This design was run with modified .lib files in place of the original ASAP7 PDK's. Gate delays, capacitances and power were changed (see the excerpt below), so these are not the results of the original ASAP7. The PDK's .lef, .gds and wire RC files are unchanged.

==> src/rtl/step_segment_exec.sv <==
// step_segment_exec: pops motion records and drives step/dir pulse trains; define STEP_SEG_ABORT_EN to add an abort input.
module step_segment_exec #(
  parameter int AXES        = 4,
  parameter int RECORD_BITS = 64,
  parameter int PULSE_WIDTH = 8,
  parameter int DIR_SETUP   = 4
) (
  input  logic                   clk,
  input  logic                   reset,
`ifdef STEP_SEG_ABORT_EN
  input  logic                   abort,
`endif
  input  logic                   fifo_empty,
  input  logic [RECORD_BITS-1:0] fifo_data,
  output logic                   fifo_read_en,
  output logic [AXES-1:0]        step,
  output logic [AXES-1:0]        dir,
  output logic                   busy,
  output logic                   seg_done
);
  typedef enum logic [2:0] {IDLE, READ, WAIT, SETUP, STEP_HI, STEP_LO} state_t;
  state_t state, state_n;
  logic [15:0] cnt, cnt_n;
  logic [16:0] per, per_n, tmr, tmr_n, rec_per;
  logic [AXES-1:0] en, en_n, dir_n, step_n;
  logic rd_n, busy_n, done_n, rec_zero, tick, last, kill;
  logic unused_data;
`ifdef STEP_SEG_ABORT_EN
  assign kill = abort;
`else
  assign kill = 1'b0;
`endif
  assign unused_data = ^fifo_data;
  assign rec_zero = fifo_data[15:0] == 16'd0;
  assign rec_per = {1'b0, fifo_data[31:16]} < 17'(PULSE_WIDTH + 1) ? 17'(PULSE_WIDTH + 1) : {1'b0, fifo_data[31:16]};
  assign tick = tmr == 17'd0;
  assign last = cnt == 16'd1;
  always_ff @(posedge clk) begin
    if (reset) state <= IDLE;
    else state <= state_n;
  end
  always_comb begin
    state_n = state;
    case (state)
      IDLE:    state_n = fifo_empty ? IDLE : READ;
      READ:    state_n = WAIT;
      WAIT:    state_n = rec_zero ? IDLE : SETUP;
      SETUP:   state_n = tick ? STEP_HI : SETUP;
      STEP_HI: state_n = tick ? STEP_LO : STEP_HI;
      STEP_LO: state_n = !tick ? STEP_LO : last ? IDLE : STEP_HI;
      default: state_n = IDLE;
    endcase
    if (kill) state_n = IDLE;
  end
  // Outputs are next-state decoded and registered, so they change together with the state.
  always_comb begin
    rd_n   = state_n == READ;
    busy_n = state_n != IDLE;
    step_n = state_n == STEP_HI ? en : '0;
    done_n = !kill && ((state == WAIT && rec_zero) || (state == STEP_LO && tick && last));
    dir_n  = (!kill && state == WAIT && !rec_zero) ? fifo_data[32 +: AXES] : dir;
    en_n   = state == WAIT ? fifo_data[40 +: AXES] : en;
    per_n  = state == WAIT ? rec_per : per;
    cnt_n  = state == WAIT ? fifo_data[15:0] : (state == STEP_LO && tick) ? cnt - 16'd1 : cnt;
    tmr_n  = state_n == state ? (tick ? tmr : tmr - 17'd1) :
             state_n == SETUP ? 17'(DIR_SETUP - 1) :
             state_n == STEP_HI ? 17'(PULSE_WIDTH - 1) :
             state_n == STEP_LO ? per - 17'(PULSE_WIDTH + 1) : '0;
  end
  always_ff @(posedge clk) begin
    if (reset) begin
      fifo_read_en <= 1'b0;
      busy         <= 1'b0;
      seg_done     <= 1'b0;
      step         <= '0;
      dir          <= '0;
      en           <= '0;
      per          <= '0;
      cnt          <= '0;
      tmr          <= '0;
    end else begin
      fifo_read_en <= rd_n;
      busy         <= busy_n;
      seg_done     <= done_n;
      step         <= step_n;
      dir          <= dir_n;
      en           <= en_n;
      per          <= per_n;
      cnt          <= cnt_n;
      tmr          <= tmr_n;
    end
  end
endmodule

==> config.mk <==
export PLATFORM = asap7
export DESIGN_NAME = step_segment_exec
export DESIGN_NICKNAME = d
export VERILOG_FILES = /design/src/rtl/step_segment_exec.sv
export SDC_FILE = /design/constraint.sdc
export NUM_CORES = 1
export LEC_CHECK = 0
export ABC_AREA = 1
export BC_NLDM_LIB_FILES = /design/modified/asap7sc7p5t_AO_RVT_FF_nldm_211120.lib /design/modified/asap7sc7p5t_INVBUF_RVT_FF_nldm_220122.lib /design/modified/asap7sc7p5t_OA_RVT_FF_nldm_211120.lib /design/modified/asap7sc7p5t_SIMPLE_RVT_FF_nldm_211120.lib /design/modified/asap7sc7p5t_SEQ_RVT_FF_nldm_220123.lib
export BUFFER_PORTS_ARGS = -buffer_cell BUFx2_ASAP7_75t_R
export CORE_MARGIN = 1.2
export CORE_UTILIZATION = 50
export CORNER = BC
export CTS_BUF_LIST = BUFx16f_ASAP7_75t_R
export CTS_CLUSTER_DIAMETER = 8
export DETAILED_ROUTE_END_ITERATION = 8
export PLACE_DENSITY = 0.73
export SLEW_MARGIN = 10
export SYNTH_ARGS = -nofsm -noshare
export SYNTH_HDL_FRONTEND = slang
export SYNTH_SLANG_ARGS = --single-unit
==> constraint.sdc <==
# times in ps, capacitances in fF
create_clock -name clk -period 370 [get_ports clk]
set_clock_uncertainty 20 [all_clocks]
set_input_delay 37 -clock clk [delete_from_list [all_inputs] [get_ports clk]]
set_output_delay 37 -clock clk [all_outputs]
set_load 2 [all_outputs]
==> asap7_excerpts/config.mk <==
# Some lines of asap7/config.mk
# The design's config.mk overrides what is set with ?=.
export DONT_USE_CELLS          = *x1p*_ASAP7* *xp*_ASAP7*
export DONT_USE_CELLS          += SDF* ICG*
export PLACE_DENSITY ?= 0.60
export MIN_ROUTING_LAYER       ?= M2
export MIN_CLK_ROUTING_LAYER   ?= M4
export MAX_ROUTING_LAYER       ?= M7
==> asap7_excerpts/tech.lef <==
# Some lines of asap7/lef/asap7_tech_1x_201209.lef
LAYER M2
  TYPE ROUTING ;
  DIRECTION HORIZONTAL ;
  WIDTH 0.018 ;
  PITCH 0.045 0.036 ;
END M2
LAYER M3
  TYPE ROUTING ;
  DIRECTION VERTICAL ;
  PITCH 0.036 ;
  WIDTH 0.018 ;
END M3
LAYER M4
  TYPE ROUTING ;
  DIRECTION HORIZONTAL ;
  PITCH 0.048 ;
  WIDTH 0.024 ;
END M4
LAYER M5
  TYPE ROUTING ;
  DIRECTION VERTICAL ;
  PITCH 0.048 ;
  WIDTH 0.024 ;
END M5
LAYER M6
  TYPE ROUTING ;
  DIRECTION HORIZONTAL ;
  PITCH 0.064 ;
  WIDTH 0.032 ;
END M6
LAYER M7
  TYPE ROUTING ;
  DIRECTION VERTICAL ;
  PITCH 0.064 ;
  WIDTH 0.032 ;
  TYPE ROUTING ;
  DIRECTION VERTICAL ;
END M7
# Some lines of asap7/lef/asap7sc7p5t_28_R_1x_220121a.lef
SITE asap7sc7p5t
  CLASS CORE ;
  SIZE 0.054 BY 0.270 ;
END asap7sc7p5t
==> asap7_excerpts/setRC.tcl <==
# Some lines of asap7/setRC.tcl
# Resistance in kohm and capacitance in fF, per um of wire. Final timing uses extracted values instead.
set_layer_rc -layer M2 -resistance 4.62311E-02 -capacitance 1.84542E-01
set_layer_rc -layer M3 -resistance 3.63251E-02 -capacitance 1.53955E-01
set_layer_rc -layer M4 -resistance 2.03083E-02 -capacitance 1.89434E-01
set_layer_rc -layer M5 -resistance 1.93005E-02 -capacitance 1.71593E-01
set_layer_rc -layer M6 -resistance 1.18619E-02 -capacitance 1.76146E-01
set_layer_rc -layer M7 -resistance 1.25311E-02 -capacitance 1.47030E-01
set_wire_rc -signal -resistance 3.23151E-02 -capacitance 1.73323E-01
set_wire_rc -clock -resistance 5.13971E-02 -capacitance 1.44549E-01
==> asap7_excerpts/modified/cells.lib <==
/* modified .lib (not the original values) */
/* Excerpt of the modified library that the flow read. Cells: for some kinds of gate, the type with
   the most total area after synthesis of the first run. Some cells of the worst setup path after
   layout of the first run are included. Some of that path's arcs have their delay table, with only
   the index points near the path's slews and loads. Of an arc's conditions, only those that set its
   delay on the path are kept. The other tables are samples, cut to their first index points. All
   files have the units and conditions of the first. Other cells, attributes and tables are omitted.
   */
/* /design/modified/asap7sc7p5t_AO_RVT_FF_nldm_211120.lib (modified) */
library (asap7sc7p5t_AO_RVT_FF_nldm_211120) {
  delay_model : table_lookup;
  capacitive_load_unit (1,ff);
  leakage_power_unit : "1pW";
  time_unit : "1ps";
  voltage_unit : "1V";
  nom_voltage : 0.77;
  lu_table_template (delay_template_7x7_x1) {
    variable_1 : input_net_transition;
    variable_2 : total_output_net_capacitance;
  }
  power_lut_template (power_template_7x7_x1) {
    variable_1 : input_transition_time;
    variable_2 : total_output_net_capacitance;
  }
  cell (AOI21x1_ASAP7_75t_R) {
    area : 0.11664;
    leakage_power () {
      value : 83.2164;
    }
    pin (Y) {
      direction : output;
      function : "(!A1 * !B) + (!A2 * !B)";
      max_capacitance : 23.04;
      timing () {
        related_pin : "B";
        timing_sense : negative_unate;
        timing_type : combinational;
        when : "(A1 * !A2)";
        cell_rise (delay_template_7x7_x1) {
          index_1 ("5, 10, 20, 40, 80, 160");
          index_2 ("0.36, 0.72, 1.44, 2.88, 5.76");
          values ( \
            "3.42276, 3.93861, 4.92455, 6.87908, 10.696", \
            "4.18602, 4.70319, 5.70055, 7.64343, 11.4791", \
            "5.26079, 5.95104, 7.20444, 9.29854, 13.1515", \
            "6.73005, 7.61935, 9.26687, 12.0101, 16.4678", \
            "8.7282, 9.89508, 11.9742, 15.5549, 21.4533", \
            "11.6322, 13.1554, 15.7871, 20.453, 28.1695" \
          );
        }
      }
      internal_power () {
        related_pin : "B";
        when : "(!A1 * !A2)";
        rise_power (power_template_7x7_x1) {
          index_1 ("5, 10, 20");
          index_2 ("0.36, 0.72");
          values ( \
            "0.47096, 0.477894", \
            "0.463034, 0.466881", \
            "0.46919, 0.470566" \
          );
        }
      }
    }
    pin (A1) {
      direction : input;
      capacitance : 0.967036;
    }
    pin (A2) {
      direction : input;
      capacitance : 0.850021;
    }
    pin (B) {
      direction : input;
      capacitance : 0.968464;
    }
  }
}
/* /design/modified/asap7sc7p5t_INVBUF_RVT_FF_nldm_220122.lib (modified) */
library (asap7sc7p5t_INVBUF_RVT_FF_nldm_211120) {
  lu_table_template (delay_template_7x7_x1) {
    variable_1 : input_net_transition;
    variable_2 : total_output_net_capacitance;
  }
  cell (BUFx2_ASAP7_75t_R) {
    area : 0.0729;
    leakage_power () {
      value : 120.9;
    }
    pin (Y) {
      direction : output;
      function : "A";
      max_capacitance : 92.16;
    }
    pin (A) {
      direction : input;
      capacitance : 0.427011;
    }
  }
  cell (BUFx3_ASAP7_75t_R) {
    area : 0.08748;
    pin (Y) {
      direction : output;
      function : "A";
      max_capacitance : 92.16;
      timing () {
        related_pin : "A";
        timing_sense : positive_unate;
        timing_type : combinational;
        cell_fall (delay_template_7x7_x1) {
          index_1 ("10, 20, 40");
          index_2 ("23.04, 46.08, 92.16");
          values ( \
            "27.1999, 42.4191, 72.7591", \
            "29.8273, 45.0304, 75.3827", \
            "34.0522, 49.2633, 79.5826" \
          );
        }
      }
    }
    pin (A) {
      direction : input;
      capacitance : 0.5132;
    }
  }
  cell (INVx1_ASAP7_75t_R) {
    area : 0.04374;
    leakage_power () {
      value : 28.0499;
    }
    pin (Y) {
      direction : output;
      function : "!A";
      max_capacitance : 46.08;
      timing () {
        related_pin : "A";
        timing_sense : negative_unate;
        timing_type : combinational;
        cell_fall (delay_template_7x7_x1) {
          index_1 ("80, 160, 320");
          index_2 ("0.72, 1.44");
          values ( \
            "8.12427, 11.5675", \
            "9.83066, 14.4234", \
            "11.1763, 17.3283" \
          );
        }
      }
    }
    pin (A) {
      direction : input;
      capacitance : 0.478601;
    }
  }
}
/* /design/modified/asap7sc7p5t_OA_RVT_FF_nldm_211120.lib (modified) */
library (asap7sc7p5t_OA_RVT_FF_nldm_211120) {
  lu_table_template (delay_template_7x7_x1) {
    variable_1 : input_net_transition;
    variable_2 : total_output_net_capacitance;
  }
  power_lut_template (power_template_7x7_x1) {
    variable_1 : input_transition_time;
    variable_2 : total_output_net_capacitance;
  }
  cell (OA21x2_ASAP7_75t_R) {
    area : 0.10206;
    leakage_power () {
      value : 191.797;
    }
    pin (Y) {
      direction : output;
      function : "(A1 * B) + (A2 * B)";
      max_capacitance : 92.16;
      timing () {
        related_pin : "A1";
        timing_sense : positive_unate;
        timing_type : combinational;
        cell_rise (delay_template_7x7_x1) {
          index_1 ("5, 10");
          index_2 ("1.44, 2.88, 5.76");
          values ( \
            "11.6773, 13.5666, 16.803", \
            "12.7684, 14.6582, 17.892" \
          );
        }
      }
      internal_power () {
        related_pin : "B";
        when : "(!A1 * A2)";
        rise_power (power_template_7x7_x1) {
          index_1 ("5, 10");
          index_2 ("1.44, 2.88");
          values ( \
            "0.19899, 0.208199", \
            "0.193583, 0.202181" \
          );
        }
      }
    }
    pin (A1) {
      direction : input;
      capacitance : 0.420483;
    }
    pin (A2) {
      direction : input;
      capacitance : 0.440973;
    }
    pin (B) {
      direction : input;
      capacitance : 0.432698;
    }
  }
}
/* /design/modified/asap7sc7p5t_SIMPLE_RVT_FF_nldm_211120.lib (modified) */
library (asap7sc7p5t_SIMPLE_RVT_FF_nldm_250407) {
  lu_table_template (delay_template_7x7) {
    variable_1 : input_net_transition;
    variable_2 : total_output_net_capacitance;
  }
  cell (AND3x1_ASAP7_75t_R) {
    area : 0.08748;
    cell_leakage_power : 61.2582;
    leakage_power () {
      value : 61.2582;
    }
    pin (Y) {
      direction : output;
      function : "(A * B * C)";
      max_capacitance : 46.08;
      timing () {
        related_pin : "A";
        timing_sense : positive_unate;
        timing_type : combinational;
        cell_rise (delay_template_7x7) {
          index_1 ("5, 10, 20");
          index_2 ("11.52, 23.04");
          values ( \
            "28.2647, 46.6933", \
            "29.0455, 47.4754", \
            "30.6143, 49.0419" \
          );
        }
      }
    }
    pin (A) {
      direction : input;
      capacitance : 0.555324;
    }
    pin (B) {
      direction : input;
      capacitance : 0.52058;
    }
    pin (C) {
      direction : input;
      capacitance : 0.548604;
    }
  }
  cell (NAND2x1_ASAP7_75t_R) {
    area : 0.08748;
    cell_leakage_power : 64.2601;
    leakage_power () {
      value : 64.2601;
    }
    pin (Y) {
      direction : output;
      function : "(!A) + (!B)";
      max_capacitance : 46.08;
      timing () {
        related_pin : "A";
        timing_sense : negative_unate;
        timing_type : combinational;
        cell_rise (delay_template_7x7) {
          index_1 ("5, 10, 20");
          index_2 ("0.72, 1.44, 2.88");
          values ( \
            "7.28964, 9.17177, 12.8303", \
            "8.83034, 10.7237, 14.4072", \
            "11.5566, 13.8094, 17.6382" \
          );
        }
      }
    }
    pin (A) {
      direction : input;
      capacitance : 0.971082;
    }
    pin (B) {
      direction : input;
      capacitance : 0.972495;
    }
  }
  cell (NOR2x1_ASAP7_75t_R) {
    area : 0.08748;
    cell_leakage_power : 51.3776;
    leakage_power () {
      value : 51.3776;
    }
    pin (Y) {
      direction : output;
      function : "(!A * !B)";
      max_capacitance : 46.08;
      timing () {
        related_pin : "A";
        timing_sense : negative_unate;
        timing_type : combinational;
        cell_rise (delay_template_7x7) {
          index_1 ("5, 10, 20");
          index_2 ("0.72, 1.44");
          values ( \
            "6.24663, 7.9858", \
            "7.36866, 9.16334", \
            "8.8142, 10.9539" \
          );
        }
      }
    }
    pin (A) {
      direction : input;
      capacitance : 1.03497;
    }
    pin (B) {
      direction : input;
      capacitance : 1.04898;
    }
  }
  cell (OR3x1_ASAP7_75t_R) {
    area : 0.08748;
    pin (Y) {
      direction : output;
      function : "(A) + (B) + (C)";
      max_capacitance : 46.08;
      timing () {
        related_pin : "C";
        timing_sense : positive_unate;
        timing_type : combinational;
        cell_rise (delay_template_7x7) {
          index_1 ("5, 10, 20");
          index_2 ("11.52, 23.04");
          values ( \
            "21.0581, 37.0454", \
            "21.8623, 37.8548", \
            "23.1346, 39.1293" \
          );
        }
      }
    }
    pin (A) {
      direction : input;
      capacitance : 0.431439;
    }
    pin (B) {
      direction : input;
      capacitance : 0.404703;
    }
    pin (C) {
      direction : input;
      capacitance : 0.426537;
    }
  }
  cell (OR4x1_ASAP7_75t_R) {
    area : 0.10206;
    cell_leakage_power : 69.6559;
    leakage_power () {
      value : 69.6559;
    }
    pin (Y) {
      direction : output;
      function : "(A) + (B) + (C) + (D)";
      max_capacitance : 46.08;
    }
    pin (A) {
      direction : input;
      capacitance : 0.433574;
    }
    pin (B) {
      direction : input;
      capacitance : 0.405006;
    }
    pin (C) {
      direction : input;
      capacitance : 0.40414;
    }
    pin (D) {
      direction : input;
      capacitance : 0.416092;
    }
  }
  cell (XOR2x2_ASAP7_75t_R) {
    area : 0.16038;
    cell_leakage_power : 143.525;
    leakage_power () {
      value : 143.525;
    }
    pin (Y) {
      direction : output;
      function : "(A * !B) + (!A * B)";
      max_capacitance : 92.16;
      timing () {
        related_pin : "A";
        timing_sense : non_unate;
        timing_type : combinational;
        cell_rise (delay_template_7x7) {
          index_1 ("5, 10, 20");
          index_2 ("1.44, 2.88");
          values ( \
            "14.7867, 16.4416", \
            "15.7259, 17.3835", \
            "17.3595, 19.0184" \
          );
        }
      }
    }
    pin (A) {
      direction : input;
      capacitance : 0.766786;
    }
    pin (B) {
      direction : input;
      capacitance : 0.83294;
    }
  }
}
/* /design/modified/asap7sc7p5t_SEQ_RVT_FF_nldm_220123.lib (modified) */
library (asap7sc7p5t_SEQ_RVT_FF_nldm_220123) {
  lu_table_template (delay_template_7x7) {
    variable_1 : input_net_transition;
    variable_2 : total_output_net_capacitance;
  }
  power_lut_template (passive_power_template_7x1) {
    variable_1 : input_transition_time;
  }
  cell (DFFHQNx1_ASAP7_75t_R) {
    area : 0.2916;
    leakage_power () {
      value : 200.428;
    }
    pin (QN) {
      direction : output;
      function : "IQN";
      max_capacitance : 46.08;
      timing () {
        related_pin : "CLK";
        timing_sense : non_unate;
        timing_type : rising_edge;
        cell_fall (delay_template_7x7) {
          index_1 ("5, 10");
          index_2 ("2.88, 5.76");
          values ( \
            "30.3428, 36.8106", \
            "31.4593, 37.9264" \
          );
        }
      }
    }
    pin (CLK) {
      direction : input;
      capacitance : 0.443708;
      internal_power () {
        when : "(!D * !QN)";
        fall_power (passive_power_template_7x1) {
          index_1 ("5, 10, 20");
          values ( \
            "1.03651, 1.02815, 1.0207" \
          );
        }
      }
    }
    pin (D) {
      direction : input;
      capacitance : 0.528147;
    }
    ff (IQN,IQNN) {
      clocked_on : "CLK";
      next_state : "!D";
    }
  }
}
# results with the modified .lib
Word level (Yosys, flattened, before mapping). Cells that the tools add are included.

Logic and storage cells: 54. Register bits after elaboration: 68. Bits of input ports: 67. Output and inout bits: 11.

Add/subtract/negate cells: 3. Multiplexer cells: 15. Bitwise logic cells: 1. Reductions and logical operators: 12. Order comparisons: 1. Eq/ne operators: 12.

Operators with widths (number): two-way mux 17 bit (5); two-way mux 16 bit (3); one-hot mux 3 bit (6 select lines) (1); logical NOT 17 bit (1); subtractor 17 x 1 -> 17 bit, second input constant (1); subtractor 17 x 4 -> 17 bit, second input constant (1); equality test 16 x 1 -> 1 bit, second input constant (1); logical NOT 16 bit (1); less-than comparator 16 x 4 -> 1 bit, second input constant (1); subtractor 16 x 1 -> 16 bit, second input constant (1); equality test 3 bit, second input constant (4); equality test 3 x 2 -> 1 bit, second input constant (3); two-way mux 3 bit (3); equality test 3 x 1 -> 1 bit, second input constant (2); logical AND 1 bit (4); equality test 3 bit (1); logical NOT 3 bit (1); nonzero test 3 bit (1); two-way mux 1 bit (2); two-way mux 2 bit (1); inequality test 2 bit, second input constant (1); nonzero test 2 bit (1); OR reduction 2 bit (1); logical NOT 1 bit (1); 2 further kinds (2).

Depth between registers and ports, before layout. Gate-level depths: netlist of the first run.

Depth in word-level cells: 9. Gate-level depth with buffers: 13.

Worst setup path before layout of the first run. OpenSTA, ideal clock, no wires.

Path kind: reg2reg. Start: register tmr[0]. End: register tmr[16]. Path buffers: 2. Cell stages (with the launch flop): 13. Required time: 339.0 ps. Data arrival time: 138.4 ps. Setup slack: 200.6 ps. Library setup time: 11.0 ps. Cell sequence: DFFHQNx1 NAND2x2 OR2x2 OR2x2 OR3x1 AOI21x1 INVx2 OR3x1 BUFx6f BUFx3 AOI211x1 INVx1 AOI21x1.

Cells in the longest elaborated chain, start to end: 8. Elaborated cells on any way between the ends: 16. Classes of those cells: add/sub (1); eq/ne (5); mux (9); reduce/logical (1).

RTL lines: start: declaration (RTL line 24) `logic [16:0] per, per_n, tmr, tmr_n, rec_per;`; start signal: assignment (RTL line 90) `tmr <= tmr_n;`; logical NOT 17 bit (RTL line 36) `assign tick = tmr == 17'd0;`; two-way mux 3 bit, or another cell as far along (RTL line 50) `STEP_LO: state_n = !tick ? STEP_LO : last ? IDLE : STEP_HI;`; one-hot mux 3 bit (6 select lines) (RTL line 44) `case (state)`; equality test 3 bit (RTL line 68) `state_n == STEP_LO ? per - 17'(PULSE_WIDTH + 1) : '0;`; two-way mux 17 bit (RTL line 68); two-way mux 17 bit (RTL line 67) `state_n == STEP_HI ? 17'(PULSE_WIDTH - 1) :`; two-way mux 17 bit (RTL line 66) `state_n == SETUP ? 17'(DIR_SETUP - 1) :`; two-way mux 17 bit (RTL line 65) `tmr_n = state_n == state ? (tick ? tmr : tmr - 17'd1) :`.

Several ways; a longest one is shown, not always the timed one. The select of a mux whose other input is x is not followed. A chain may end at the register's enable or synchronous reset.

Final worst setup path of the first run.
Start: register state[1]. End: register tmr[13].

Cells in the longest elaborated chain, start to end: 7. Elaborated cells on any way between the ends: 16. Classes of those cells: eq/ne (10); mux (5); reduce/logical (1).

RTL lines: start: declaration (RTL line 22) `state_t state, state_n;`; start signal: assignment (RTL line 40) `else state <= state_n;`; equality test 3 bit, or another cell as far along (RTL line 44); one-hot mux 3 bit (6 select lines) (RTL line 44); equality test 3 bit (RTL line 68); two-way mux 17 bit (RTL line 68); two-way mux 17 bit (RTL line 67); two-way mux 17 bit (RTL line 66); two-way mux 17 bit (RTL line 65).

Several ways; a longest one is shown, not always the timed one.

Cells and area after synthesis of the first run, for the excerpt's cell types.
Cells by type: DFFHQNx1 (number 67, area 19.537 µm²); OA21x2 (number 60, area 6.124 µm²); AOI21x1 (number 45, area 5.249 µm²); INVx1 (number 97, area 4.243 µm²); BUFx2 (number 49, area 3.572 µm²); XOR2x2 (number 15, area 2.406 µm²); AND3x1 (number 26, area 2.274 µm²); OR4x1 (number 21, area 2.143 µm²); NAND2x1 (number 21, area 1.837 µm²); NOR2x1 (number 17, area 1.487 µm²); OR3x1 (number 5, area 0.437 µm²); BUFx3 (number 1, area 0.087 µm²); types not in the excerpt (18) (number 111, area 13.472 µm²); total (number 535, area 62.869 µm²).

Slew, load and delay along the final worst setup path of the first run. With extracted wires. A load is pins plus wire; the timer also models wire resistance, so a delay can differ from the table's value at that load.

Path kind: reg2reg. Launch clock arrival: 28.6 ps.

Arcs: DFFHQNx1 (arc CLK -> QN, transitions rise -> fall, wire delay to the input 0.0 ps, input slew 6.4 ps, output load 3.03 fF, cell delay 30.9 ps, arrival at the output 59.4 ps); INVx1 (arc A -> Y, transitions fall -> rise, wire delay to the input 0.3 ps, input slew 18.9 ps, output load 2.31 fF, cell delay 9.7 ps, arrival at the output 69.4 ps); AND3x1 (arc A -> Y, transitions rise -> rise, wire delay to the input 0.1 ps, input slew 12.9 ps, output load 22.42 fF, cell delay 44.8 ps, arrival at the output 114.3 ps); INVx1 (arc A -> Y, transitions rise -> fall, wire delay to the input 1.0 ps, input slew 88.6 ps, output load 0.55 fF, cell delay 7.5 ps, arrival at the output 122.7 ps); BUFx3 (arc A -> Y, transitions fall -> fall, wire delay to the input 0.0 ps, input slew 11.2 ps, output load 24.85 fF, cell delay 20.4 ps, arrival at the output 143.1 ps); AOI21x1 (arc B -> Y, transitions fall -> rise, wire delay to the input 2.7 ps, input slew 44.3 ps, output load 4.56 fF, cell delay 14.8 ps, arrival at the output 160.6 ps); AOI21x1 (arc B -> Y, transitions rise -> fall, wire delay to the input 0.3 ps, input slew 20.8 ps, output load 4.13 fF, cell delay 8.3 ps, arrival at the output 169.2 ps); INVx2 (arc A -> Y, transitions fall -> rise, wire delay to the input 0.3 ps, input slew 12.4 ps, output load 2.43 fF, cell delay 5.9 ps, arrival at the output 175.4 ps); OR3x1 (arc C -> Y, transitions rise -> rise, wire delay to the input 0.1 ps, input slew 7.3 ps, output load 15.78 fF, cell delay 25.2 ps, arrival at the output 200.6 ps); AOI21x1 (arc A2 -> Y, transitions rise -> fall, wire delay to the input 4.6 ps, input slew 56.3 ps, output load 1.92 fF, cell delay 7.7 ps, arrival at the output 212.9 ps); AOI21x1 (arc A2 -> Y, transitions fall -> rise, wire delay to the input 0.1 ps, input slew 10.4 ps, output load 2.28 fF, cell delay 6.7 ps, arrival at the output 219.7 ps); INVx5 (arc A -> Y, transitions rise -> fall, wire delay to the input 0.1 ps, input slew 12.8 ps, output load 18.12 fF, cell delay 8.1 ps, arrival at the output 227.8 ps); AOI21x1 (arc B -> Y, transitions fall -> rise, wire delay to the input 3.5 ps, input slew 19.6 ps, output load 0.59 fF, cell delay 5.6 ps, arrival at the output 237.0 ps).

Data arrival time: 237.0 ps. Required time: 369.9 ps. Setup slack: 132.9 ps.

# results with the modified .lib
==> results of run 1 <==
[synthesized netlist by cell type, types with 2 or more instances]
library cell / n / area share (%)
INVx1: 97 / 6.7
DFFHQNx1: 67 / 31
OA21x2: 60 / 9.7
BUFx2: 49 / 5.7
AOI21x1: 45 / 8.3
AND3x1: 26 / 3.6
AND2x2: 23 / 3.2
NAND2x1: 21 / 2.9
OR4x1: 21 / 3.4
AOI211x1: 18 / 5.0
NOR2x1: 17 / 2.4
XOR2x2: 15 / 3.8
AO21x1: 13 / 1.8
OAI21x1: 11 / 2.0
OA211x2: 8 / 1.5
AND4x1: 6 / 0.97
OR2x2: 6 / 0.83
OR3x1: 5 / 0.70
AOI221x1: 4 / 1.3
AOI22x1: 4 / 0.93
INVx2: 4 / 0.37
OR5x1: 4 / 0.74
XNOR2x2: 3 / 0.77
AO31x2: 2 / 0.74
[critical path, stage by stage, from the launching register on]
cell and delay, ps:
DFFHQNx1 31, INVx1 10, AND3x1 45, INVx1 7, BUFx3 20, AOI21x1 15
AOI21x1 8, INVx2 6, OR3x1 25, AOI21x1 8, AOI21x1 7, INVx5 8
AOI21x1 6
[power by group through the flow]
stage	logic (W)	registers (W)	clock network, W
detailed placement	0.00148	0.000704	0
finish	0.00149	0.000696	0.000328
global placement	0.00147	0.000703	0
global route	0.00156	0.000702	0.000339
CTS	0.00149	0.000697	0.000330
floorplan	0.00145	0.000697	0
[metrics by stage]
step	worst slack (ps)	area, um^2	cells	hold WS (ps)	power, W
CTS	130	69.3	645	0.335	0.00252
global placement	133	65.1	617	5.69	0.00217
detailed placement	130	65.1	617	5.88	0.00219
floorplan	201	62.9	535	5.31	0.00215
finish	133	69.6	650	1.30	0.00252
global route	121	69.6	650	0.0473	0.00260
[cell families after synthesis]
| family | count (synthesis) |
|---|---|
| XOR/XNOR | 18 |
| AO/OA/AOI/OAI | 165 |
| AND/OR/NAND/NOR | 131 |
| buffers and inverters | 154 |
| flip-flops | 67 |
[flip-flops by register name, indices dropped and copies added (netlist names)]
register and cells:
fifo_read_en 1, seg_done 1, per 16, en 4, step 4, tmr 17
state 3, busy 1, dir 4, cnt 16
[per-layer routing]
metal	wire, um	GRT usage, %
M7	0	0
M6	0	0
M5	50	3.10
M4	102	2.44
M3	539	15.2
M2	459	17.5
[area by class of cell]
cell class                      instances  share of cell area (%)
Multi-Input combinational cell        314                    49.8
Clock inverter                          6                   0.523
Tap cell                               80                    3.35
Clock buffer                            9                    4.14
Timing Repair Buffer                   72                    7.56
Inverter                              102                    6.57
Sequential cell                        67                    28.1
[worst paths after layout]
kind,startpoint,to,slack [ps],cells past startpoint
setup / recovery,state[1]$_SDFF_PP0_,tmr[13]$_SDFFE_PP0P_,133,12
hold / removal,fifo_data[30],per[14]$_SDFFE_PP0P_,1,2
setup reg to reg,state[1]$_SDFF_PP0_,tmr[13]$_SDFFE_PP0P_,133,12
hold reg to reg,en[2]$_SDFFE_PP0P_,step[2]$_SDFF_PP0_,6,2
==> results.yml, run 1 <==
sta:
  fmax_mhz: 4220
  hold_viol: 0
  post-route-period-util_pct: 64.1
  tns_ps: 0
  worst_pin_slew_ps: 105
  drv_slew: 0
  setup_viol: 0
  layout_min_cycle_time_ps: 237
  rsz0062_at_grt: "false"
  relSlewSlack_pct: 67.3
routing:
  dr.pass1.iters: 4
  wl_um: 1150
  routed-via-count: 4399
  first_iter_violations: 98
  route.detailed.drc: 0
  routedWlPerCell_um: 1.77
  routed_via_density: 6.77
  ant_nets: 0
power_and_ir_drop:
  power.share.switching_pct: 31.8
  peakVddDrop_v: 0.0110
  p_switching_w: 0.000800
  pwr_density_cell_nw_per_um2: 36100
  p_leak_nw: 53.8
  p_int_w: 0.00172
  power.share.combinational_pct: 59.3
  clkPwrFrac_pct: 13.1
  p_seq_share_pct: 27.7
clock_tree:
  path_clk_slew_ps: 7
  clkLatencyLatePin_ps: 29
  cts_setup_buffers: 0
  cts_buffers: 9
  cts.htree.levels: 3
  cts.sinks: 67
  hold_buffers: 13
  cts.root.buffer_cell: "BUFx16f"
  cts_resized: 0
  cts_tree: "built"
  clockBufferDepth: 2
synth:
  yosys.area_share.simple_pct: 19.2
  synthesis.nets: 602
  synth_compound_area_share_pct: 31.4
  synthCells: 535
  yosysWarnings: 1
  synth-seq-area-share_pct: 31.1
  ys_seq_elements: 67
  synth_comb_area_leader: "compound AO/OA/AOI/OAI gates"
  syn-cell-area_um2: 62.9
  ys.flop_type: "DFFHQNx1"
  async_reset_ff_share_pct: 0
  avgSynthCellArea_um2: 0.118
  ys_types: 30
  synth-xor-area-share_pct: 4.59
  yosys.area_share.adder_pct: 0
cells_and_area:
  n_fill_cell: 619
  area_growth_pct: 10.8
  drive_above_1_share_pct: 36.5
  nets: 633
  layout_commonest_cell: "INVx1"
  final_cell_mix: "99 x INVx1, 71 x BUFx2, 67 x DFFHQNx1"
  regArea_um2: 19.5
  antenna_cells: 0
  multi_input_area_um2: 34.7
  final_core_util_pct: 58.0
place:
  dp_hpwl_um: 858
  place.gp.congestion: 0.569
  portBuffers: 53
floorplanning:
  core.rowCount: 40
  dieArea_um2: 185
  die_y_um: 13.6
  die_x_um: 13.6
  coreArea_um2: 120
  initial_core_util_pct: 52.3
  ioPinCount: 78
critical_path:
  cp-end-kind: "flip-flop"
  arrival_ps: 237
  critical_path.max_fanout: 37
  critical_path_class: "flip-flop to flip-flop"
  critPathRequiredTime_ps: 370
  start_kind: "flip-flop"
min_path:
  min_path_type: "input port to flip-flop"
global_route:
  grt_pass1_vias: 4287
  grt_max_degree: 38
  grt_overflow: 0
  grt_usage_pct: 7.81
  grt_pass1_wl_um: 1880
run_status:
  status: "finished clean"
job:
  maxCapViolCount: 0
No activity file was read; power rests on OpenSTA's default activity.
==> run 2: changes to the inputs <==
==> constraint.sdc (replaced) <==
# times in ps, capacitances in fF
create_clock -name clk -period 240 [get_ports clk]
set_clock_uncertainty 20 [all_clocks]
set_input_delay 24 -clock clk [delete_from_list [all_inputs] [get_ports clk]]
set_output_delay 24 -clock clk [all_outputs]
set_load 2 [all_outputs]
# results with the modified .lib
==> run 2 against run 1 <==
Net effect:
- clock power rose by 49%
- combinational power rose by 56%
- worst setup slack got worse by 76 ps
- sequential power rose by 54%
- count of clock-buffer cells in the layout did not move
- via count rose by 7.0%
- critical path type unchanged
- largest power group unchanged
==> results.yml, run 2 (same netlist as run 1, synthesis figures left out) <==
routing:
  routed-via-count: 4708
  routed-wl-m4_um: 103
  ant_nets: 0
  routedWlPerCell_um: 1.71
  wl_um: 1190
  first_iter_violations: 67
  route.m3.wl_um: 571
  dr.pass1.iters: 4
  routed_via_density: 6.74
  route.detailed.drc: 0
  m2_length_um: 473
global_route:
  grt_pass1_vias: 4554
  grt_overflow: 0
  grt_usage_pct: 8.23
  grt_pass1_wl_um: 1990
  grt_max_degree: 37
sta:
  worst_pin_slew_ps: 65.4
  layout_min_cycle_time_ps: 184
  post-route-period-util_pct: 76.5
  timing.final.ws_setup_ps: 56.5
  tns_ps: 0
  setup_viol: 0
  rsz0062_at_grt: "false"
  drv_slew: 0
  hold_viol: 0
  fmax_mhz: 5450
  relSlewSlack_pct: 79.6
cells_and_area:
  antenna_cells: 0
  final_area_um2: 73.3
  final_core_util_pct: 61.0
  area_growth_pct: 16.5
  drive_above_1_share_pct: 41.7
  final_cell_mix: "121 x BUFx2, 98 x INVx1, 67 x DFFHQNx1"
  reg_top3: "tmr: 17 flops, cnt: 16 flops, per: 16 flops"
  largest_reg_flops: 17
  n_fill_cell: 610
  multi_input_area_um2: 34.7
  layout_commonest_cell: "BUFx2"
  regArea_um2: 19.5
  nets: 685
  largest_register: "tmr"
floorplanning:
  ioPinCount: 78
  die_y_um: 13.6
  initial_core_util_pct: 52.3
  core.rowCount: 40
  die_x_um: 13.6
  dieArea_um2: 185
  coreArea_um2: 120
clock_tree:
  cts.htree.levels: 3
  cts.sinks: 67
  clockBufferDepth: 2
  cts_tree: "built"
  path_clk_slew_ps: 6
  cts_setup_buffers: 0
  cts.root.buffer_cell: "BUFx16f"
  clkLatencyLatePin_ps: 29
  cts_buffers: 9
critical_path:
  r2r_cells: 11
  critical_path.max_fanout: 18
  arrival_ps: 187
  start_kind: "flip-flop"
  path_common_cell: "AOI21x1"
  cp-end-kind: "flip-flop"
  cpPeakStageDelay_ps: 33
  cp_slowest_cell: "DFFHQNx1"
  critical_path_class: "flip-flop to flip-flop"
  path_cells: "NAND2x2 > OR2x2 > OR2x2 > OR3x1 > AOI21x1 > INVx2 > OR3x1 > AOI21x1 > AOI21x1 > INVx5 > AOI21x1"
  critPathRequiredTime_ps: 243
place:
  placed_area_um2: 65.3
  dp_hpwl_um: 858
  post-place-ws_ps: 59.6
  place.gp.congestion: 0.576
  portBuffers: 53
power_and_ir_drop:
  peakVddDrop_v: 0.0173
  p_leak_nw: 57.1
  pwr_density_cell_nw_per_um2: 53100
  p_total_w: 0.00389
min_path:
  min_path_type: "input port to flip-flop"
  whs_path_depth: 3
job:
  maxCapViolCount: 0
run_status:
  status: "finished clean"
run 2: cell types whose count changed in the layout (fill, tap and decap cells not counted):
cell,delta
INVx1,-1
BUFx3,+2
BUFx2,+50
INVx4,-1
INVx3,-1
run 2: worst max-delay path: cells and delay by family, from the launching register on:
| kind | cells | cell delay [ps] |
|---|---|---|
| flip-flops | 1 | 33 |
| buffers and inverters | 2 | 14 |
| AND/OR/NAND/NOR | 5 | 73 |
| AO/OA/AOI/OAI | 4 | 29 |
run 2: final timing paths:
| path | slack, ps | startpoint | end |
|---|---|---|---|
| worst min register to register | 6 | en[2]$_SDFFE_PP0P_ | step[2]$_SDFF_PP0_ |
| worst max register to register | 56 | tmr[1]$_SDFFE_PP0P_ | tmr[8]$_SDFFE_PP0P_ |
| worst max-delay path | 56 | tmr[1]$_SDFFE_PP0P_ | tmr[8]$_SDFFE_PP0P_ |
| worst min-delay path | 3 | reset | tmr[16]$_SDFFE_PP0P_ |
run 2: routing by layer:
metal / share of wire, % / vias up / GRT usage, %
M3: 48 / 210 / 16.3
M6: 0 / 0 / 0
M5: 3.9 / 0 / 2.63
M2: 40 / 2536 / 18.6
M7: 0 / - / 0
M1: - / 1921 / -
M4: 8.6 / 41 / 2.74
run 2: timing repair:
action | 4_1_cts | 5_1_grt
gates resized for setup | 0 | 0
endpoints found under the hold margin | 37 | 0
hold buffers | 68 | 0
run 2: final cells by class:
| type | instances | area share, % |
|---|---|---|
| Inverter | 102 | 6.25 |
| Sequential cell | 67 | 26.7 |
| Clock buffer | 9 | 3.94 |
| Multi-Input combinational cell | 314 | 47.3 |
| Timing Repair Buffer | 124 | 12.4 |
| Tap cell | 80 | 3.18 |
| Clock inverter | 3 | 0.219 |
run 2: report_power, final:
| part | leakage, nW | internal [W] | switching [W] |
|---|---|---|---|
| combinational | 38.4 | 0.00134 | 0.000988 |
| sequential | 14.6 | 0.000982 | 0.0000921 |
| clock | 4.15 | 0.000340 | 0.000148 |
| total | 57.1 | 0.00266 | 0.00123 |
run 2: stage by stage:
step / std cells / hold WS (ps)
floorplan: 535 / 3.28
global placement: 619 / 5.68
detailed placement: 619 / 6.09
CTS: 699 / 2.63
global route: 699 / 2.50
finish: 699 / 3.05
